Note: the PDK is modified. The flow below ran on ASAP7 with modified .lib files, in which the cells' delays, pin capacitances and power were randomly rescaled. The results are therefore not those of the original ASAP7. The other PDK files (.lef, .gds, wire RC) are unchanged.

==> src/rtl/sec_counter_3disp_if.sv <==
// Bus bundle for sec_counter_3disp: tick/enable/clear controls in, BCD count,
// wrap pulse and multiplexed 7-segment drive out.
interface sec_counter_3disp_if;
  logic        tick;
  logic        en;
  logic        clear;
  logic [11:0] count_bcd;
  logic        wrap;
  logic [2:0]  an;
  logic [6:0]  seg;

  // Driver side: stimulus/controller feeding the counter.
  modport master (
    output tick, en, clear,
    input  count_bcd, wrap, an, seg
  );

  // Counter side.
  modport slave (
    input  tick, en, clear,
    output count_bcd, wrap, an, seg
  );
endinterface

==> src/rtl/sec_counter_3disp.sv <==
// Seconds counter 000-999 (BCD) with time-multiplexed common-anode 7-segment
// drive for three digits. Optional macro LEADING_ZERO_BLANK_EN blanks leading
// zeros on the hundreds and tens digits.
module sec_counter_3disp #(
  parameter int unsigned SCAN_DIV = 100000,
  parameter int unsigned SCAN_W   = 17
) (
  input  logic              clk,
  input  logic              rst,
  sec_counter_3disp_if.slave bus
);

  localparam int unsigned DIG_W = 4;
  localparam int unsigned SEG_W = 7;
  localparam int unsigned AN_W  = 3;

  typedef enum logic [1:0] {
    DIG_UNITS = 2'd0,
    DIG_TENS  = 2'd1,
    DIG_HUNDS = 2'd2,
    DIG_BAD   = 2'd3
  } digit_e;

  logic [DIG_W-1:0]  units_q, units_d;
  logic [DIG_W-1:0]  tens_q,  tens_d;
  logic [DIG_W-1:0]  hunds_q, hunds_d;
  logic              wrap_q,  wrap_d;
  logic [SCAN_W-1:0] scan_q,  scan_d;
  digit_e            dig_q,   dig_d;
  logic [AN_W-1:0]   an_q,    an_d;
  logic [SEG_W-1:0]  seg_q,   seg_d;
  logic              scan_last_c;

  // BCD digit to active-low gfedcba pattern; non-decimal codes go dark.
  function automatic logic [SEG_W-1:0] seg_decode(input logic [DIG_W-1:0] d);
    case (d)
      4'd0:    seg_decode = 7'b1000000;
      4'd1:    seg_decode = 7'b1111001;
      4'd2:    seg_decode = 7'b0100100;
      4'd3:    seg_decode = 7'b0110000;
      4'd4:    seg_decode = 7'b0011001;
      4'd5:    seg_decode = 7'b0010010;
      4'd6:    seg_decode = 7'b0000010;
      4'd7:    seg_decode = 7'b1111000;
      4'd8:    seg_decode = 7'b0000000;
      4'd9:    seg_decode = 7'b0010000;
      default: seg_decode = 7'b1111111;
    endcase
  endfunction

  // Count next-state: clear wins over an enabled tick; wrap only on 999->000 by increment.
  always_comb begin
    units_d = units_q;
    tens_d  = tens_q;
    hunds_d = hunds_q;
    wrap_d  = 1'b0;
    if (bus.clear) begin
      units_d = '0;
      tens_d  = '0;
      hunds_d = '0;
    end else if (bus.tick && bus.en) begin
      if (units_q >= 4'd9) begin
        units_d = '0;
        if (tens_q >= 4'd9) begin
          tens_d = '0;
          if (hunds_q >= 4'd9) begin
            hunds_d = '0;
            wrap_d  = 1'b1;
          end else begin
            hunds_d = DIG_W'(hunds_q + 4'd1);
          end
        end else begin
          tens_d = DIG_W'(tens_q + 4'd1);
        end
      end else begin
        units_d = DIG_W'(units_q + 4'd1);
      end
    end
  end

  // Free-running scan divider, one digit slot per SCAN_DIV cycles.
  assign scan_last_c = (scan_q == SCAN_W'(SCAN_DIV - 1));

  always_comb begin
    scan_d = scan_last_c ? '0 : SCAN_W'(scan_q + SCAN_W'(1));
  end

  // Digit-select FSM next state plus registered anode/segment values for the current slot.
  always_comb begin
    dig_d = dig_q;
    an_d  = 3'b111;
    seg_d = 7'b1111111;
    if (scan_last_c) begin
      case (dig_q)
        DIG_UNITS: dig_d = DIG_TENS;
        DIG_TENS:  dig_d = DIG_HUNDS;
        default:   dig_d = DIG_UNITS;
      endcase
    end
    case (dig_q)
      DIG_UNITS: begin
        an_d  = 3'b110;
        seg_d = seg_decode(units_q);
      end
      DIG_TENS: begin
        an_d  = 3'b101;
`ifdef LEADING_ZERO_BLANK_EN
        seg_d = (hunds_q == '0 && tens_q == '0) ? 7'b1111111 : seg_decode(tens_q);
`else
        seg_d = seg_decode(tens_q);
`endif
      end
      DIG_HUNDS: begin
        an_d  = 3'b011;
`ifdef LEADING_ZERO_BLANK_EN
        seg_d = (hunds_q == '0) ? 7'b1111111 : seg_decode(hunds_q);
`else
        seg_d = seg_decode(hunds_q);
`endif
      end
      default: begin
        an_d  = 3'b111;
        seg_d = 7'b1111111;
      end
    endcase
  end

  // State and output registers; reset blanks the display.
  always_ff @(posedge clk or posedge rst) begin
    if (rst) begin
      units_q <= '0;
      tens_q  <= '0;
      hunds_q <= '0;
      wrap_q  <= 1'b0;
      scan_q  <= '0;
      dig_q   <= DIG_UNITS;
      an_q    <= 3'b111;
      seg_q   <= 7'b1111111;
    end else begin
      units_q <= units_d;
      tens_q  <= tens_d;
      hunds_q <= hunds_d;
      wrap_q  <= wrap_d;
      scan_q  <= scan_d;
      dig_q   <= dig_d;
      an_q    <= an_d;
      seg_q   <= seg_d;
    end
  end

  assign bus.count_bcd = {hunds_q, tens_q, units_q};
  assign bus.wrap      = wrap_q;
  assign bus.an        = an_q;
  assign bus.seg       = seg_q;

endmodule
==> src/flat_wrapper.sv <==
// flat-port wrapper written by rule: the top's interface ports become plain ports
module sec_counter_3disp_flat 
#(
  parameter int unsigned SCAN_DIV = 100000,
  parameter int unsigned SCAN_W   = 17
)
  (clk, rst, bus_tick, bus_en, bus_clear, bus_count_bcd, bus_wrap, bus_an, bus_seg);
  sec_counter_3disp_if bus_i ();
  input  logic clk;
  input  logic rst;
  input wire logic [$bits(bus_i.tick)-1:0] bus_tick;
  input wire logic [$bits(bus_i.en)-1:0] bus_en;
  input wire logic [$bits(bus_i.clear)-1:0] bus_clear;
  output wire logic [$bits(bus_i.count_bcd)-1:0] bus_count_bcd;
  output wire logic [$bits(bus_i.wrap)-1:0] bus_wrap;
  output wire logic [$bits(bus_i.an)-1:0] bus_an;
  output wire logic [$bits(bus_i.seg)-1:0] bus_seg;
  assign bus_i.tick = bus_tick;
  assign bus_i.en = bus_en;
  assign bus_i.clear = bus_clear;
  assign bus_count_bcd = bus_i.count_bcd;
  assign bus_wrap = bus_i.wrap;
  assign bus_an = bus_i.an;
  assign bus_seg = bus_i.seg;
  sec_counter_3disp #(.SCAN_DIV(SCAN_DIV), .SCAN_W(SCAN_W)) u_core (.clk(clk), .rst(rst), .bus(bus_i));
endmodule
==> config.mk <==
export PLATFORM = asap7
export DESIGN_NAME = sec_counter_3disp_flat
export DESIGN_NICKNAME = d
export VERILOG_FILES = /design/src/rtl/sec_counter_3disp_if.sv /design/src/rtl/sec_counter_3disp.sv /design/src/flat_wrapper.sv
export SDC_FILE = /design/constraint.sdc
export NUM_CORES = 1
export LEC_CHECK = 0
export ABC_CLOCK_PERIOD_IN_PS = 730
export BUFFER_PORTS_ARGS = -buffer_cell BUFx2_ASAP7_75t_R
export CAP_MARGIN = 10
export CORE_ASPECT_RATIO = 1.2
export CORE_UTILIZATION = 45
export CORNER = WC
export DETAILED_ROUTE_END_ITERATION = 6
export PLACE_DENSITY = 0.75
export SLEW_MARGIN = 0
export SYNTH_ARGS = -nofsm -noshare
export SYNTH_HDL_FRONTEND = slang
export SYNTH_SLANG_ARGS = --single-unit
export WC_NLDM_LIB_FILES = /design/modified/asap7sc7p5t_AO_RVT_SS_nldm_211120.lib /design/modified/asap7sc7p5t_INVBUF_RVT_SS_nldm_220122.lib /design/modified/asap7sc7p5t_OA_RVT_SS_nldm_211120.lib /design/modified/asap7sc7p5t_SIMPLE_RVT_SS_nldm_211120.lib /design/modified/asap7sc7p5t_SEQ_RVT_SS_nldm_220123.lib
==> constraint.sdc <==
# times in ps, capacitances in fF
create_clock -name clk -period 730 [get_ports clk]
set_input_delay 0 -clock clk [delete_from_list [all_inputs] [get_ports clk]]
set_output_delay 0 -clock clk [all_outputs]
set_load 10 [all_outputs]
==> asap7_excerpts/config.mk <==
# Excerpt of asap7/config.mk
# A value set with ?= is a default, which the design's own settings replace.
export DONT_USE_CELLS          = *x1p*_ASAP7* *xp*_ASAP7*
export DONT_USE_CELLS          += SDF* ICG*
export IO_PLACER_H             ?= M4
export IO_PLACER_V             ?= M5
export PLACE_DENSITY ?= 0.60
export MIN_ROUTING_LAYER       ?= M2
export MIN_CLK_ROUTING_LAYER   ?= M4
export MAX_ROUTING_LAYER       ?= M7
==> asap7_excerpts/tech.lef <==
# Excerpt of asap7/lef/asap7_tech_1x_201209.lef
LAYER M2
  TYPE ROUTING ;
  DIRECTION HORIZONTAL ;
  WIDTH 0.018 ;
  PITCH 0.045 0.036 ;
END M2
LAYER M3
  TYPE ROUTING ;
  DIRECTION VERTICAL ;
  PITCH 0.036 ;
  WIDTH 0.018 ;
END M3
LAYER M4
  TYPE ROUTING ;
  DIRECTION HORIZONTAL ;
  PITCH 0.048 ;
  WIDTH 0.024 ;
END M4
LAYER M5
  TYPE ROUTING ;
  DIRECTION VERTICAL ;
  PITCH 0.048 ;
  WIDTH 0.024 ;
END M5
LAYER M6
  TYPE ROUTING ;
  DIRECTION HORIZONTAL ;
  PITCH 0.064 ;
  WIDTH 0.032 ;
END M6
LAYER M7
  TYPE ROUTING ;
  DIRECTION VERTICAL ;
  PITCH 0.064 ;
  WIDTH 0.032 ;
  TYPE ROUTING ;
  DIRECTION VERTICAL ;
END M7
# Excerpt of asap7/lef/asap7sc7p5t_28_R_1x_220121a.lef
SITE asap7sc7p5t
  CLASS CORE ;
  SIZE 0.054 BY 0.270 ;
END asap7sc7p5t
==> asap7_excerpts/setRC.tcl <==
# Excerpt of asap7/setRC.tcl
# Resistance in kohm and capacitance in fF, per um of wire. Final timing uses extracted values instead.
set_layer_rc -layer M2 -resistance 4.62311E-02 -capacitance 1.84542E-01
set_layer_rc -layer M3 -resistance 3.63251E-02 -capacitance 1.53955E-01
set_layer_rc -layer M4 -resistance 2.03083E-02 -capacitance 1.89434E-01
set_layer_rc -layer M5 -resistance 1.93005E-02 -capacitance 1.71593E-01
set_layer_rc -layer M6 -resistance 1.18619E-02 -capacitance 1.76146E-01
set_layer_rc -layer M7 -resistance 1.25311E-02 -capacitance 1.47030E-01
set_wire_rc -signal -resistance 3.23151E-02 -capacitance 1.73323E-01
set_wire_rc -clock -resistance 5.13971E-02 -capacitance 1.44549E-01
==> asap7_excerpts/modified/cells.lib <==
/* Modified .lib (not the original ASAP7 values) */
/* Excerpt of the modified library that the flow read. Cells: for some kinds of gate, the type with
   the most instances after synthesis of the first run. Some cells of the worst setup path after
   synthesis of the first run are included. Delay tables are given for some arcs of that path, cut
   to the rows and columns near its slews and loads. Where several tables fit an arc's edges, the
   slowest sets its delay; tables that set no delay on this path are left out. The other tables are
   samples, cut to their first index points. All files have the units and conditions of the first.
   Other cells, attributes and tables are omitted. */
/* /design/modified/asap7sc7p5t_AO_RVT_SS_nldm_211120.lib (modified) */
library (asap7sc7p5t_AO_RVT_SS_nldm_211120) {
  delay_model : table_lookup;
  capacitive_load_unit (1,ff);
  leakage_power_unit : "1pW";
  time_unit : "1ps";
  voltage_unit : "1V";
  nom_voltage : 0.63;
  lu_table_template (delay_template_7x7_x1) {
    variable_1 : input_net_transition;
    variable_2 : total_output_net_capacitance;
  }
  power_lut_template (power_template_7x7_x1) {
    variable_1 : input_transition_time;
    variable_2 : total_output_net_capacitance;
  }
  cell (AO21x1_ASAP7_75t_R) {
    area : 0.08748;
    leakage_power () {
      value : 2026.37;
    }
    pin (Y) {
      direction : output;
      function : "(A1 * A2) + (B)";
      internal_power () {
        related_pin : "B";
        when : "(!A1 * !A2)";
        rise_power (power_template_7x7_x1) {
          index_1 ("5, 10, 20");
          index_2 ("0.72, 1.44, 2.88");
          values ( \
            "0.121374, 0.125356, 0.128399", \
            "0.117858, 0.121994, 0.125324", \
            "0.111394, 0.115053, 0.119197" \
          );
        }
      }
    }
    pin (A1) {
      direction : input;
      capacitance : 0.380734;
      rise_capacitance : 0.380734;
      fall_capacitance : 0.375224;
    }
    pin (A2) {
      direction : input;
      capacitance : 0.390906;
      rise_capacitance : 0.39073;
      fall_capacitance : 0.390906;
    }
    pin (B) {
      direction : input;
      capacitance : 0.391564;
      rise_capacitance : 0.388752;
      fall_capacitance : 0.391564;
    }
  }
  cell (AO221x1_ASAP7_75t_R) {
    area : 0.1458;
    pin (Y) {
      direction : output;
      function : "(A1 * A2) + (B1 * B2) + (C)";
      timing () {
        related_pin : "A1";
        timing_sense : positive_unate;
        timing_type : combinational;
        when : "(A2 * !B1 * !B2 * !C)";
        cell_rise (delay_template_7x7_x1) {
          index_1 ("160, 320");
          index_2 ("0.72, 1.44, 2.88");
          values ( \
            "90.8815, 97.9499, 110.095", \
            "120.028, 127.862, 140.397" \
          );
        }
      }
      timing () {
        related_pin : "B1";
        timing_sense : positive_unate;
        timing_type : combinational;
        when : "(A1 * !A2 * B2 * !C)";
        cell_rise (delay_template_7x7_x1) {
          index_1 ("10, 20, 40");
          index_2 ("0.72, 1.44");
          values ( \
            "40.183, 46.9455", \
            "43.7258, 50.4702", \
            "51.4019, 58.1305" \
          );
        }
      }
    }
    pin (A1) {
      direction : input;
      capacitance : 0.323495;
      rise_capacitance : 0.321396;
      fall_capacitance : 0.323495;
    }
    pin (A2) {
      direction : input;
      capacitance : 0.299454;
      rise_capacitance : 0.298782;
      fall_capacitance : 0.299454;
    }
    pin (B1) {
      direction : input;
      capacitance : 0.357905;
      rise_capacitance : 0.357823;
      fall_capacitance : 0.357905;
    }
    pin (B2) {
      direction : input;
      capacitance : 0.333785;
      rise_capacitance : 0.333785;
      fall_capacitance : 0.330758;
    }
    pin (C) {
      direction : input;
      capacitance : 0.331442;
      rise_capacitance : 0.328342;
      fall_capacitance : 0.331442;
    }
  }
}
/* /design/modified/asap7sc7p5t_INVBUF_RVT_SS_nldm_220122.lib (modified) */
library (asap7sc7p5t_INVBUF_RVT_SS_nldm_211120) {
  lu_table_template (delay_template_7x7_x1) {
    variable_1 : input_net_transition;
    variable_2 : total_output_net_capacitance;
  }
  cell (BUFx2_ASAP7_75t_R) {
    area : 0.0729;
    leakage_power () {
      value : 2904.29;
    }
    pin (Y) {
      direction : output;
      function : "A";
      timing () {
        related_pin : "A";
        timing_sense : positive_unate;
        timing_type : combinational;
        cell_rise (delay_template_7x7_x1) {
          index_1 ("10, 20, 40");
          index_2 ("1.44, 2.88");
          values ( \
            "40.5085, 48.7034", \
            "46.0414, 54.1624", \
            "56.5211, 64.6737" \
          );
        }
        cell_fall (delay_template_7x7_x1) {
          index_1 ("20, 40");
          index_2 ("1.44, 2.88, 5.76, 11.52");
          values ( \
            "50.7559, 57.9148, 70.0811, 92.4142", \
            "61.5834, 68.7541, 80.872, 102.973" \
          );
        }
      }
    }
    pin (A) {
      direction : input;
      capacitance : 0.410265;
      rise_capacitance : 0.410265;
      fall_capacitance : 0.410164;
    }
  }
  cell (BUFx3_ASAP7_75t_R) {
    area : 0.08748;
    pin (Y) {
      direction : output;
      function : "A";
      timing () {
        related_pin : "A";
        timing_sense : positive_unate;
        timing_type : combinational;
        cell_fall (delay_template_7x7_x1) {
          index_1 ("20, 40");
          index_2 ("2.88, 5.76");
          values ( \
            "51.5535, 60.2608", \
            "62.2211, 70.9612" \
          );
        }
      }
    }
    pin (A) {
      direction : input;
      capacitance : 0.476043;
      rise_capacitance : 0.476001;
      fall_capacitance : 0.476043;
    }
  }
  cell (INVx1_ASAP7_75t_R) {
    area : 0.04374;
    leakage_power () {
      value : 629.371;
    }
    pin (Y) {
      direction : output;
      function : "!A";
      timing () {
        related_pin : "A";
        timing_sense : negative_unate;
        timing_type : combinational;
        cell_rise (delay_template_7x7_x1) {
          index_1 ("20, 40");
          index_2 ("11.52, 23.04");
          values ( \
            "114.056, 213.457", \
            "124.223, 223.262" \
          );
        }
      }
    }
    pin (A) {
      direction : input;
      capacitance : 0.428287;
      rise_capacitance : 0.428287;
      fall_capacitance : 0.427803;
    }
  }
}
/* /design/modified/asap7sc7p5t_OA_RVT_SS_nldm_211120.lib (modified) */
library (asap7sc7p5t_OA_RVT_SS_nldm_211120) {
  lu_table_template (delay_template_7x7_x1) {
    variable_1 : input_net_transition;
    variable_2 : total_output_net_capacitance;
  }
  power_lut_template (power_template_7x7_x1) {
    variable_1 : input_transition_time;
    variable_2 : total_output_net_capacitance;
  }
  cell (OA21x2_ASAP7_75t_R) {
    area : 0.10206;
    leakage_power () {
      value : 2770.2;
    }
    pin (Y) {
      direction : output;
      function : "(A1 * B) + (A2 * B)";
      timing () {
        related_pin : "A1";
        timing_sense : positive_unate;
        timing_type : combinational;
        cell_rise (delay_template_7x7_x1) {
          index_1 ("5, 10, 20");
          index_2 ("1.44, 2.88, 5.76");
          values ( \
            "53.1472, 63.3591, 81.1828", \
            "55.842, 66.0679, 83.8974", \
            "61.918, 72.0952, 89.9383" \
          );
        }
      }
      internal_power () {
        related_pin : "B";
        when : "(!A1 * A2)";
        rise_power (power_template_7x7_x1) {
          index_1 ("5, 10, 20");
          index_2 ("1.44, 2.88");
          values ( \
            "0.155549, 0.162382", \
            "0.153373, 0.159965", \
            "0.149697, 0.155667" \
          );
        }
      }
    }
    pin (A1) {
      direction : input;
      capacitance : 0.564306;
      rise_capacitance : 0.559164;
      fall_capacitance : 0.564306;
    }
    pin (A2) {
      direction : input;
      capacitance : 0.597216;
      rise_capacitance : 0.597216;
      fall_capacitance : 0.59636;
    }
    pin (B) {
      direction : input;
      capacitance : 0.584769;
      rise_capacitance : 0.584769;
      fall_capacitance : 0.578102;
    }
  }
}
/* /design/modified/asap7sc7p5t_SIMPLE_RVT_SS_nldm_211120.lib (modified) */
library (asap7sc7p5t_SIMPLE_RVT_SS_nldm_211120) {
  lu_table_template (delay_template_7x7_x1) {
    variable_1 : input_net_transition;
    variable_2 : total_output_net_capacitance;
  }
  cell (AND2x2_ASAP7_75t_R) {
    area : 0.08748;
    leakage_power () {
      value : 2484.31;
    }
    pin (Y) {
      direction : output;
      function : "(A * B)";
      timing () {
        related_pin : "A";
        timing_sense : positive_unate;
        timing_type : combinational;
        cell_rise (delay_template_7x7_x1) {
          index_1 ("5, 10, 20");
          index_2 ("1.44, 2.88, 5.76");
          values ( \
            "35.9811, 43.1957, 55.9029", \
            "37.7943, 45.0054, 57.7214", \
            "41.1253, 48.3138, 61.0259" \
          );
        }
      }
    }
    pin (A) {
      direction : input;
      capacitance : 0.380372;
      rise_capacitance : 0.380372;
      fall_capacitance : 0.371581;
    }
    pin (B) {
      direction : input;
      capacitance : 0.41683;
      rise_capacitance : 0.416405;
      fall_capacitance : 0.41683;
    }
  }
  cell (NAND2x1_ASAP7_75t_R) {
    area : 0.08748;
    leakage_power () {
      value : 1366.67;
    }
    pin (Y) {
      direction : output;
      function : "(!A) + (!B)";
      timing () {
        related_pin : "A";
        timing_sense : negative_unate;
        timing_type : combinational;
        cell_rise (delay_template_7x7_x1) {
          index_1 ("5, 10, 20");
          index_2 ("0.72, 1.44, 2.88");
          values ( \
            "21.5876, 28.4327, 41.8345", \
            "23.9588, 30.8627, 44.3201", \
            "29.0607, 35.9227, 49.3806" \
          );
        }
      }
    }
    pin (A) {
      direction : input;
      capacitance : 0.934148;
      rise_capacitance : 0.934148;
      fall_capacitance : 0.901344;
    }
    pin (B) {
      direction : input;
      capacitance : 0.933688;
      rise_capacitance : 0.933596;
      fall_capacitance : 0.933688;
    }
  }
  cell (NOR2x1_ASAP7_75t_R) {
    area : 0.08748;
    leakage_power () {
      value : 1582.46;
    }
    pin (Y) {
      direction : output;
      function : "(!A * !B)";
      timing () {
        related_pin : "A";
        timing_sense : negative_unate;
        timing_type : combinational;
        cell_rise (delay_template_7x7_x1) {
          index_1 ("5, 10");
          index_2 ("0.72, 1.44");
          values ( \
            "14.7814, 19.7105", \
            "16.5114, 21.4771" \
          );
        }
      }
    }
    pin (A) {
      direction : input;
      capacitance : 1.03423;
      rise_capacitance : 1.0044;
      fall_capacitance : 1.03423;
    }
    pin (B) {
      direction : input;
      capacitance : 1.05122;
      rise_capacitance : 1.05122;
      fall_capacitance : 1.04932;
    }
  }
  cell (OR3x1_ASAP7_75t_R) {
    area : 0.08748;
    leakage_power () {
      value : 1802.61;
    }
    pin (Y) {
      direction : output;
      function : "(A) + (B) + (C)";
      timing () {
        related_pin : "A";
        timing_sense : positive_unate;
        timing_type : combinational;
        cell_rise (delay_template_7x7_x1) {
          index_1 ("5, 10, 20");
          index_2 ("0.72, 1.44, 2.88");
          values ( \
            "23.2935, 29.1945, 40.5022", \
            "25.4052, 31.3352, 42.6962", \
            "29.6164, 35.5151, 46.7469" \
          );
        }
      }
    }
    pin (A) {
      direction : input;
      capacitance : 0.604097;
      rise_capacitance : 0.604097;
      fall_capacitance : 0.603283;
    }
    pin (B) {
      direction : input;
      capacitance : 0.561993;
      rise_capacitance : 0.55474;
      fall_capacitance : 0.561993;
    }
    pin (C) {
      direction : input;
      capacitance : 0.562566;
      rise_capacitance : 0.552739;
      fall_capacitance : 0.562566;
    }
  }
  cell (TIEHIx1_ASAP7_75t_R) {
    area : 0.04374;
    leakage_power () {
      value : 1.65892;
    }
    pin (H) {
      direction : output;
      function : "1";
    }
  }
  cell (XOR2x2_ASAP7_75t_R) {
    area : 0.16038;
    leakage_power () {
      value : 5266.45;
    }
    pin (Y) {
      direction : output;
      function : "(A * !B) + (!A * B)";
      timing () {
        related_pin : "A";
        timing_sense : positive_unate;
        timing_type : combinational;
        when : "!B";
        cell_rise (delay_template_7x7_x1) {
          index_1 ("5, 10");
          index_2 ("1.44, 2.88, 5.76");
          values ( \
            "45.6792, 54.1223, 68.6697", \
            "47.6934, 56.1184, 70.6555" \
          );
        }
      }
    }
    pin (A) {
      direction : input;
      capacitance : 0.83031;
      rise_capacitance : 0.767837;
      fall_capacitance : 0.83031;
    }
    pin (B) {
      direction : input;
      capacitance : 0.883133;
      rise_capacitance : 0.883133;
      fall_capacitance : 0.875289;
    }
  }
}
/* /design/modified/asap7sc7p5t_SEQ_RVT_SS_nldm_220123.lib (modified) */
library (asap7sc7p5t_SEQ_RVT_SS_nldm_220123) {
  lu_table_template (delay_template_7x7) {
    variable_1 : input_net_transition;
    variable_2 : total_output_net_capacitance;
  }
  power_lut_template (passive_power_template_7x1) {
    variable_1 : input_transition_time;
  }
  cell (DFFASRHQNx1_ASAP7_75t_R) {
    area : 0.37908;
    leakage_power () {
      value : 6847.51;
    }
    pin (QN) {
      direction : output;
      function : "IQN";
      timing () {
        related_pin : "CLK";
        timing_sense : non_unate;
        timing_type : rising_edge;
        cell_fall (delay_template_7x7) {
          index_1 ("5, 10, 20");
          index_2 ("0.72, 1.44");
          values ( \
            "89.1833, 99.5652", \
            "91.2169, 101.622", \
            "95.3257, 105.705" \
          );
        }
      }
    }
    pin (CLK) {
      direction : input;
      capacitance : 0.321147;
      rise_capacitance : 0.321147;
      fall_capacitance : 0.320713;
      internal_power () {
        when : "(!D * !RESETN * !SETN * !QN)";
        rise_power (passive_power_template_7x1) {
          index_1 ("5, 10, 20");
          values ( \
            "0.184673, 0.183306, 0.181139" \
          );
        }
      }
    }
    pin (D) {
      direction : input;
      capacitance : 0.39058;
      rise_capacitance : 0.39058;
      fall_capacitance : 0.386053;
    }
    pin (RESETN) {
      direction : input;
      capacitance : 0.520979;
      rise_capacitance : 0.520979;
      fall_capacitance : 0.518789;
    }
    pin (SETN) {
      direction : input;
      capacitance : 0.759543;
      rise_capacitance : 0.759543;
      fall_capacitance : 0.759166;
    }
    ff (IQN,IQNN) {
      clear : "!SETN";
      clocked_on : "CLK";
      next_state : "!D";
      preset : "!RESETN";
    }
  }
}
# results with the modified .lib
## Cells and area after synthesis of the first run, for the excerpt's cell types

Cells by type:

| library cell | count | area (um^2) |
|---|---|---|
| DFFASRHQNx1 | 42 | 15.921 |
| INVx1 | 30 | 1.312 |
| AO21x1 | 27 | 2.362 |
| OA21x2 | 17 | 1.735 |
| BUFx2 | 17 | 1.239 |
| AND2x2 | 15 | 1.312 |
| NAND2x1 | 15 | 1.312 |
| OR3x1 | 11 | 0.962 |
| BUFx3 | 10 | 0.875 |
| AO221x1 | 7 | 1.021 |
| XOR2x2 | 5 | 0.802 |
| NOR2x1 | 5 | 0.437 |
| TIEHIx1 | 1 | 0.044 |
| other types (19) | 89 | 10.016 |
| total | 291 | 39.351 |

## Worst setup path after synthesis of the first run, arc by arc

Ideal clock, no wire load.

- Path type: register to register
- Launch clock arrival: 0.0 ps

Arc by arc:

| library cell | arc | edge in and out | input transition (ps) | load capacitance (fF) | cell delay (ps) | arrival at the output (ps) |
|---|---|---|---|---|---|---|
| DFFASRHQNx1 | CLK->QN | rise->fall | 0.0 | 0.41 | 82.7 | 82.7 |
| BUFx2 | A->Y | fall->fall | 34.2 | 3.51 | 68.3 | 151.0 |
| BUFx3 | A->Y | fall->fall | 38.6 | 5.50 | 69.4 | 220.4 |
| INVx1 | A->Y | fall->rise | 40.0 | 11.93 | 127.8 | 348.1 |
| AO221x1 | A1->Y | rise->rise | 232.5 | 0.36 | 100.4 | 448.5 |
| AO221x1 | B1->Y | rise->rise | 26.7 | 0.41 | 43.4 | 491.9 |
| BUFx2 | A->Y | rise->rise | 20.3 | 0.39 | 40.3 | 532.2 |

- Data arrival time: 532.2 ps
- Required time: 691.6 ps
- Path slack: 159.5 ps

# results with the modified .lib
==> summary.txt, run 1 <==
Outcome
  – Status: completed

Yosys
  – Yosys top cell area share: 0.4046
  – Adder-cell share of the synthesized area: 0
  – Synth area leaders: DFFASRHQNx1 40%, AO21x1 6.0%, OA21x2 4.4%, AND2x2 3.3%, INVx1 3.3%
  – Count leader, synth: DFFASRHQNx1
  – FFs w/ async S/R, synth: 1.000
  – Syn_area_per_cell: between 0.1 and 0.15 sq um
  – Post-Syn Area: 39.35 sq um
  – Compound-cell area share of the yosys netlist: 0.2349
  – XOR/XNOR Fraction of Synth Area: 0.04113
  – Post-synth top area cell: DFFASRHQNx1
  – Yosys warning total: 1
  – Library cells used by synthesis: 32
  – Main combinational cell family by area after synthesis: compound AO/OA/AOI/OAI gates
  – Synth Instances: 291
  – Post-synthesis sequential area ratio: 0.4046
  – Top post-synthesis cells by count: 42 x DFFASRHQNx1, 30 x INVx1, 27 x AO21x1
  – Synth Register Bits: 42
  – Simple-gate share of the synthesized area: 0.2164
  – Synth Flop Type: DFFASRHQNx1

Worst setup path
  – Worst Setup End Kind: register
  – Critical path class: reg2reg
  – Arr. time, crit path: 663 ps
  – CP max FO: 13
  – CP Launch Type: register
  – Critical Path RT: 823 ps

Route
  – DR vias: 2758
  – Antenna Nets Post-Route: 0
  – DR WL/cell: 1.648 um
  – DRT Wirelength: 697 um
  – Router iterations before antenna repair: 4
  – Drt drc: 0
  – Vias per cell: around 6.5
  – Iter 0 DRT Violations: 119

Floorplan
  – Core footprint: 84.70 sq um
  – Chip Height: approximately 12 um
  – Die ar.: 129.0 sq um
  – I/O Pins: 28
  – Row cnt: 37
  – Die width: 10.54 um
  – Initial Util: 0.4646

Finish
  – Fillcell total: 466
  – Diode count: 0
  – Area of the multi-input gates: approximately 19 sq um
  – Nets: 353
  – Share of layout cells above drive strength 1: 0.3123
  – Reg area: 15.92 sq um
  – P&R area growth vs syn: 12.56%

Clock tree
  – CTS tree: done
  – Worst-skew pair later-pin latency: 121 ps
  – CTS H-tree depth: 2
  – Bufs on Longest Clock Path: 2
  – Sink Count: 42
  – CTS clk-pin slew, worst paths: 79 ps
  – Root Buffer: BUFx2
  – CTS Buf Count: 5

Global route
  – Largest net degree at the start of global routing: 30
  – Gr usage total: 0.06827
  – First-pass GRT wire length: roughly 1200 um
  – Vias in the first global route: 2470
  – Total gr overflow: 0

STA
  – Max_slew headroom: 0.3259
  – Setup TNS: 0 ps
  – Final setup fails: 0
  – Fin crit share: 0.7812
  – Fin. Hold Viols: 0
  – RSZ-0062 raised after global routing: no
  – Worst-margin pin slew: between 200 and 250 ps
  – Fmax: 1.753 GHz
  – Final Max Tran Viols: 0
  – Post-Route Skew: 12.71 ps
  – Period minus WS final: 570.3 ps

Place
  – Port Buf Inserts: 27
  – GPL Wtd Cong: 0.5305
  – HPWL Detailed: 503.9 um

Pwr
  – Overall Power: roughly 0.06 mW
  – Worst vdd ir: about 0.7 mV
  – Power Density: between 1000 and 1500 mW/mm^2
  – Leakage: approximately 710 nW

Flow run
  – Max_cap viols: 0

Worst hold path
  – Worst Hold Class: in2async
power breakdown:
| group | internal, mW | leakage [nW] | switching [mW] |
|---|---|---|---|
| Combinational | 0.00365 | 556 | 0.00645 |
| Sequential | 0.0287 | 145 | 0.000533 |
| Clock | 0.00676 | 10.9 | 0.0144 |
cell type report:
class	count	share of cell area
Sequential cell	42	0.3594
Clock inverter	2	0.003621
Tap cell	74	0.04872
Timing Repair Buffer	38	0.06287
Tie cell	42	0.04147
Multi-Input combinational cell	184	0.4375
Inverter	35	0.03654
Clock buffer	6	0.009875
state kept, by name, indices dropped and copies added (netlist names):
register / flops
u_core.scan_q: 17
u_core.bus.seg: 7
u_core.hunds_q: 4
u_core.tens_q: 4
u_core.units_q: 4
u_core.bus.an: 3
u_core.dig_q: 2
u_core.bus.wrap: 1
critical path, stage by stage (launching register included):
cell and delay (ps):
DFFASRHQNx1 186, NAND3x1 102, AND5x1 103, OA211x2 85, OA21x2 66
final timing paths:
kind,to,cells past startpoint,slack [ps],startpoint
worst max-delay path,u_core.hunds_q[0]$_DFFE_PP0P_,4,160,u_core.tens_q[2]$_DFFE_PP0P_
worst min-delay path,u_core.dig_q[1]$_DFFE_PP0P_,4,15,rst
worst max register to register,u_core.hunds_q[0]$_DFFE_PP0P_,4,160,u_core.tens_q[2]$_DFFE_PP0P_
worst min register to register,u_core.scan_q[0]$_DFF_PP0_,0,100,u_core.scan_q[0]$_DFF_PP0_
max in group asynchronous,u_core.bus.an[2]$_DFF_PP1_,5,490,rst
min in group clk,u_core.hunds_q[2]$_DFFE_PP0P_,5,35,bus_clear
metrics by stage:
step	instances	utilization	hold WS, ps	worst slack, ps	area (sq um)
floorplan	332	-	48.00	159.5	41.14
global placement	405	0.5073	61.25	179.2	42.97
detailed placement	405	0.5073	61.21	174.8	42.97
CTS	423	0.5230	13.58	162.5	44.29
global route	423	0.5230	11.76	150.5	44.29
finish	423	0.5230	14.87	159.7	44.29
cell usage in the layout, fill, tap and decap left out:
master and count:
XNOR2x1 1, NOR2x1 5, XOR2x2 5, OR4x1 10
OA21x2 17, OAI21x1 11, INVx4 1, INVx1 29
AO221x1 7, AND5x1 1, OA31x2 1, XNOR2x2 4
AO22x1 2, NAND2x1 15, OR2x2 6, AND4x1 5
DFFASRHQNx1 42, BUFx3 1, OA211x2 6, AO222x2 2
OR3x1 11, TIEHIx1 42, NAND3x1 3, INVx2 6
AND2x2 15, AO33x2 1, BUFx2 43, AO32x1 1
INVx3 1, AOI21x1 9, AO21x1 27, AND3x1 13
OR5x1 6
per-layer routing:
| metal | vias to the layer above | track usage | wire, um |
|---|---|---|---|
| M1 | 1073 | - | - |
| M2 | 1512 | 0.1513 | 254 |
| M3 | 152 | 0.1458 | 370 |
| M4 | 21 | 0.01987 | 54 |
| M5 | 0 | 0.01453 | 18 |
| M6 | 0 | 0 | 0 |
| M7 | - | 0 | 0 |
kinds of logic after synthesis:
kind of cell | after synthesis
AO/OA/AOI/OAI | 84
XOR/XNOR | 10
buffers and inverters | 64
flip-flops | 42
other | 1
AND/OR/NAND/NOR | 90
timing repair:
item                      CTS  global route
resized for setup           0             0
hold endpoints to repair   36             0
hold buffers               10             0
setup buffers               0             0
Power figures use the tool's default switching activity.
==> inputs of run 2 (changes only) <==
ABC_CLOCK_PERIOD_IN_PS = 500   (was 730)
PLACE_DENSITY = 0.77   (was 0.75)
clock period = 500 ps   (was 730 ps; I/O delays follow)
# results with the modified .lib
==> run 2 against run 1 <==
  * Critical path depth unchanged
  * Die area is the same
  * Clock skew up 2.5 ps
  * Global-route usage is 0.46 points higher
  * Core utilization increased by 5.1 points
  * Power up 57%
  * Wire length rose by 8.2%
  * Register-to-register slack worse by 150 ps
  * Non-clock buffer count grew 40
  * Sequential share of layout area down 3.2 points
  * Cell count rose by 9.5%
  * Clock power is 74% higher
  * Largest power group unchanged
==> summary.txt, run 2 (synthesis gave the netlist of run 1 again) <==
STA
  – Final WS setup: 4.909 ps
  – Fmax: slightly above 2 GHz
  – Final setup fails: 0
  – Post-Route Skew: between 15 and 20 ps
  – Worst hold slack: 7.626 ps
  – Fin. Hold Viols: 0
  – RSZ-0062 raised after global routing: yes
  – Period minus WS final: approximately 500 ps
  – Fin crit share: 0.9902
  – Final Max Tran Viols: 0
  – Worst-margin pin slew: 217.0 ps
  – Max_slew headroom: 0.3218

Route
  – Antenna Nets Post-Route: 0
  – DR vias: 2945
  – DRT Wirelength: 754 um
  – Iter 0 DRT Violations: 78
  – DR WL/cell: 1.629 um
  – Router iterations before antenna repair: 3
  – Drt drc: 0
  – Vias per cell: 6.361

Global route
  – Total gr overflow: 0
  – First-pass GRT wire length: 1231 um
  – Gr usage total: 0.07291
  – Vias in the first global route: 2777
  – Largest net degree at the start of global routing: 28

Worst setup path
  – CP Launch Type: register
  – Arr. time, crit path: approximately 600 ps
  – Cells on worst reg2reg path: 4
  – CP endpoint: u_core.hunds_q[3]$_DFFE_PP0P_
  – Worst setup startpoint: u_core.tens_q[3]$_DFFE_PP0P_
  – CP max FO: 6
  – R2R Setup Slk: between 4 and 5 ps
  – Critical Path RT: 593 ps
  – Worst Setup End Kind: register
  – RR Endpoint: u_core.hunds_q[3]$_DFFE_PP0P_
  – Critical path class: reg2reg
  – RR Startpoint: u_core.tens_q[3]$_DFFE_PP0P_

Finish
  – Diode count: 0
  – Nets: 393
  – P&R area growth vs syn: 23.49%
  – Final non-filler cell total: ~460
  – Biggest register: u_core.scan_q
  – Share of layout cells above drive strength 1: 0.4036
  – Most frequent cells in the layout: 42 x DFFASRHQNx1, 42 x TIEHIx1, 40 x BUFx3, 36 x BUFx2, 27 x AO21x1
  – Max FFs per register: 17

Floorplan
  – Core footprint: 84.70 sq um
  – Die ar.: about 130 sq um
  – Chip Height: approximately 12 um
  – Initial Util: 0.4646
  – I/O Pins: 28
  – Row cnt: 37
  – Die width: around 11 um

Clock tree
  – CTS clk-pin slew, worst paths: 82 ps
  – CTS Buf Count: 5
  – Root Buffer: BUFx2
  – CTS tree: done
  – Worst-skew pair later-pin latency: 126 ps
  – Sink Count: 42
  – CTS H-tree depth: 2
  – Bufs on Longest Clock Path: 2

Flow run
  – Max_cap viols: 0

Place
  – HPWL Detailed: 554.7 um
  – Port Buf Inserts: 27
  – Pre-CTS setup slack: -4.733 ps
  – GPL Wtd Cong: around 0.54
  – Dpl cells: 437

Worst hold path
  – Worst Hold Class: in2async

Pwr
  – Leakage: 904.8 nW
  – Power Density: 1974 mW/mm^2
  – Worst vdd ir: 0.9003 mV

Outcome
  – Status: completed
## run 2: cell type report
class,instances,area [sq um]
tap,74,2.158
fill,437,36.10
clock buffer,6,0.5686
tie,42,1.837
inverter,35,1.837
clock inverter,2,0.1895
multi-input combinational,184,19.39
timing repair buffer,78,6.692
sequential,42,15.92
## run 2: worst min path at each step
stage                                               end       from  slack, ps  depth (start not counted)
after global placement    u_core.hunds_q[3]$_DFFE_PP0P_  bus_clear         62                          2
final                     u_core.units_q[3]$_DFFE_PP0P_        rst          8                          4
after CTS                    u_core.scan_q[9]$_DFF_PP0_        rst          6                          4
after detailed placement  u_core.hunds_q[2]$_DFFE_PP0P_  bus_clear         62                          2
after floorplan            u_core.tens_q[3]$_DFFE_PP0P_  bus_clear         48                          2
after global routing         u_core.scan_q[9]$_DFF_PP0_        rst          6                          4
## run 2: per-layer routing
layer | wire [um] | global-route usage | part of all wire
M4 | 59 | 0.02208 | 0.078
M5 | 12 | 0.01646 | 0.016
M2 | 269 | 0.1538 | 0.36
M3 | 412 | 0.1603 | 0.55
M6 | 0 | 0 | 0
M7 | 0 | 0 | 0
## run 2: repair_timing
| action | 4_1_cts | 5_1_grt |
|---|---|---|
| setup endpoints to repair | 6 | 13 |
| setup buffers | 3 | 5 |
| resized for setup | 2 | 9 |
| pin swaps | 3 | 4 |
| endpoints found under the hold margin | 34 | 0 |
| hold buffers | 10 | 0 |
## run 2: power by group
| group | switching [mW] | total, mW | internal, mW | leakage, nW |
|---|---|---|---|---|
| Sequential | 0.000459 | 0.0425 | 0.0419 | 145 |
| Clock | 0.0220 | 0.0367 | 0.0147 | 16.6 |
| Combinational | 0.0100 | 0.0168 | 0.00601 | 744 |
## run 2: metrics by stage
| stage | util | area [sq um] | power [mW] | TNS (ps) |
|---|---|---|---|---|
| after floorplan | - | 41.35 | 0.05701 | -57.07 |
| after global placement | 0.5442 | 46.09 | 0.05923 | 0 |
| after detailed placement | 0.5442 | 46.09 | 0.05933 | -4.733 |
| after CTS | 0.5658 | 47.92 | 0.09619 | 0 |
| after global routing | 0.5738 | 48.60 | 0.09972 | -8.881 |
| final | 0.5738 | 48.60 | 0.09595 | 0 |
## run 2: critical path, stage by stage (launching register included)
cell and delay (ps):
DFFASRHQNx1 145, BUFx6f 66, OR5x1 126, OR5x1 101, AOI21x1 24
==> inputs of run 3 (changes only) <==
CORE_UTILIZATION = 54   (was 45)
PLACE_DENSITY = 0.88   (was 0.77)
# results with the modified .lib
==> run 3 against run 2 <==
  * The flow now finishes with violations (negative setup slack)
  * Via count up 2.2%
  * Clock skew fell by 4.5 ps
  * Register-to-register slack worse by 7 ps
  * Flip-flop and latch count stayed put
  * Combinational power down 5%
  * Design area shrank 1.5%
  * Cell count fell by 1.9%
  * Sequential power about the same
  * Clock-buffer cell count increased by 2
  * Die area down 14%
  * Highest routed layer unchanged
==> summary.txt, run 3 (synthesis gave the netlist of run 1 again) <==
Outcome
  – Status: finished with violations
  – Failing checks: negative setup slack

Flow run
  – Max_cap viols: 0

Finish
  – Fillcell total: roughly 370
  – Max FFs per register: 17
  – Fin area: roughly 48 sq um
  – Nets: 390
  – Diode count: 0
  – P&R area growth vs syn: 21.68%
  – Share of layout cells above drive strength 1: 0.3964
  – Biggest register: u_core.scan_q
  – Most frequent cells in the layout: 42 x BUFx3, 42 x DFFASRHQNx1, 42 x TIEHIx1, 38 x BUFx2, 27 x AO21x1

Worst setup path
  – CP max FO: 6
  – RR Endpoint: u_core.scan_q[13]$_DFF_PP0_
  – RR Startpoint: u_core.scan_q[3]$_DFF_PP0_
  – Max incr delay on CP: 125 ps
  – R2R Setup Slk: -2 ps
  – Arr. time, crit path: 602 ps
  – CP top delay family: simple AND/OR/NAND/NOR gates
  – Buf/Inv on CP: 1
  – Cells on worst reg2reg path: 5
  – Critical Path Slowest Stage Cell: OR5x1
  – CP Launch Type: register
  – Worst Setup End Kind: register
  – Critical Path RT: 600 ps
  – Cell Chain, Critical Path: OR5x1 -> OR3x1 -> BUFx3 -> OAI21x1 -> AND2x2
  – Critical path class: reg2reg

STA
  – Final WS setup: -2.072 ps
  – Max_slew headroom: 0.1934
  – Setup TNS: -2.072 ps
  – Worst-margin pin slew: 258.1 ps
  – Period minus WS final: roughly 500 ps
  – Fin crit share: 1.004
  – Final Max Tran Viols: 0
  – Final setup fails: 1
  – RSZ-0062 raised after global routing: yes
  – Fin. Hold Viols: 0
  – Fmax: 1.992 GHz
  – Post-Route Skew: around 11 ps

Floorplan
  – Initial Util: 0.5551
  – I/O Pins: 28
  – Chip Height: 11.35 um
  – Die width: 9.792 um
  – Row cnt: 34
  – Core footprint: 70.89 sq um
  – Die ar.: 111.1 sq um

Clock tree
  – CTS tree: done
  – Worst-skew pair later-pin latency: 120 ps
  – Root Buffer: BUFx2
  – CTS clk-pin slew, worst paths: 69 ps
  – Sink Count: 42
  – CTS Buf Count: 5
  – CTS H-tree depth: 2
  – Bufs on Longest Clock Path: 2

Route
  – Router iterations before antenna repair: 4
  – Iter 0 DRT Violations: roughly 120
  – Antenna Nets Post-Route: 0
  – Vias per cell: ~6.6
  – DRT Wirelength: 734 um
  – DR WL/cell: ~1.6 um
  – DR vias: approximately 3000
  – Drt drc: 0

Pwr
  – Worst vdd ir: 0.7311 mV
  – Leakage: 882.4 nW
  – Power Density: around 2000 mW/mm^2
  – Overall Power: 0.09595 mW

Place
  – HPWL Detailed: 538.7 um
  – Placed Area: 45.71 sq um
  – GPL Wtd Cong: 0.5619
  – Pre-CTS setup slack: -4.757 ps
  – Port Buf Inserts: 27

Worst hold path
  – Worst Hold Class: in2async

Global route
  – Vias in the first global route: 2742
  – Total gr overflow: 0
  – Gr usage total: 0.08326
  – First-pass GRT wire length: around 1200 um
  – Largest net degree at the start of global routing: 34
run 3: cell types whose count changed in the layout (fill, tap and decap cells not counted):
cell,change
OR3x2,-1
INVx5,-1
BUFx6f,-4
BUFx8,+1
BUFx2,+2
INVx3,+1
INVx4,-2
BUFx3,+2
OR3x1,+1
BUFx4f,-2
run 3: stage by stage:
stage,cells,util,hold WS [ps]
floorplan,332,-,48.00
global placement,430,0.6448,58.90
detailed placement,430,0.6448,58.93
CTS,449,0.6682,25.35
global route,454,0.6754,24.77
finish,454,0.6754,28.91
run 3: worst reg2reg max path: stages, from the launching register on:
cell,delay (ps)
DFFASRHQNx1,119
OR5x1,125
OR3x1,94
BUFx3,67
OAI21x1,31
AND2x2,49
run 3: power by group:
part | leakage [nW] | switching (mW) | internal, mW | total [mW]
logic | 717 | 0.00982 | 0.00551 | 0.0160
registers | 145 | 0.000487 | 0.0418 | 0.0425
clock network | 20.3 | 0.0193 | 0.0181 | 0.0374
run 3: metal layers:
metal	track usage	wire [um]	share of wire
M4	0.02173	74	0.10
M2	0.1863	252	0.34
M6	0	0	0
M3	0.1792	392	0.53
M5	0.01634	13	0.018
M7	0	0	0
run 3: area by class of cell:
cell class	instances	area, sq um	area share
Sequential cell	42	15.92	0.3325
Inverter	35	1.823	0.03806
Tap cell	68	1.983	0.04141
Tie cell	42	1.837	0.03837
Multi-Input combinational cell	184	19.38	0.4047
Clock buffer	8	0.8165	0.01705
Timing Repair Buffer	75	6.124	0.1279
run 3: worst max path at each step:
stage,startpoint,endpoint,slack (ps),cells past startpoint
6_report,u_core.scan_q[3]$_DFF_PP0_,u_core.scan_q[13]$_DFF_PP0_,-2,5
5_1_grt,u_core.scan_q[0]$_DFF_PP0_,u_core.scan_q[13]$_DFF_PP0_,-13,5
4_1_cts,u_core.scan_q[4]$_DFF_PP0_,u_core.scan_q[13]$_DFF_PP0_,-5,5
3_5_place_dp,u_core.scan_q[4]$_DFF_PP0_,u_core.scan_q[13]$_DFF_PP0_,-5,5
3_3_place_gp,u_core.scan_q[4]$_DFF_PP0_,u_core.scan_q[13]$_DFF_PP0_,0.8,5
2_1_floorplan,u_core.scan_q[0]$_DFF_PP0_,u_core.scan_q[15]$_DFF_PP0_,-27,6
run 3: repair_timing:
action	4_1_cts	5_1_grt
hold buffers	8	0
setup buffers	3	5
setup endpoints to repair	4	10
endpoints found under the hold margin	38	0
pin swaps	2	2
resized for setup	0	4
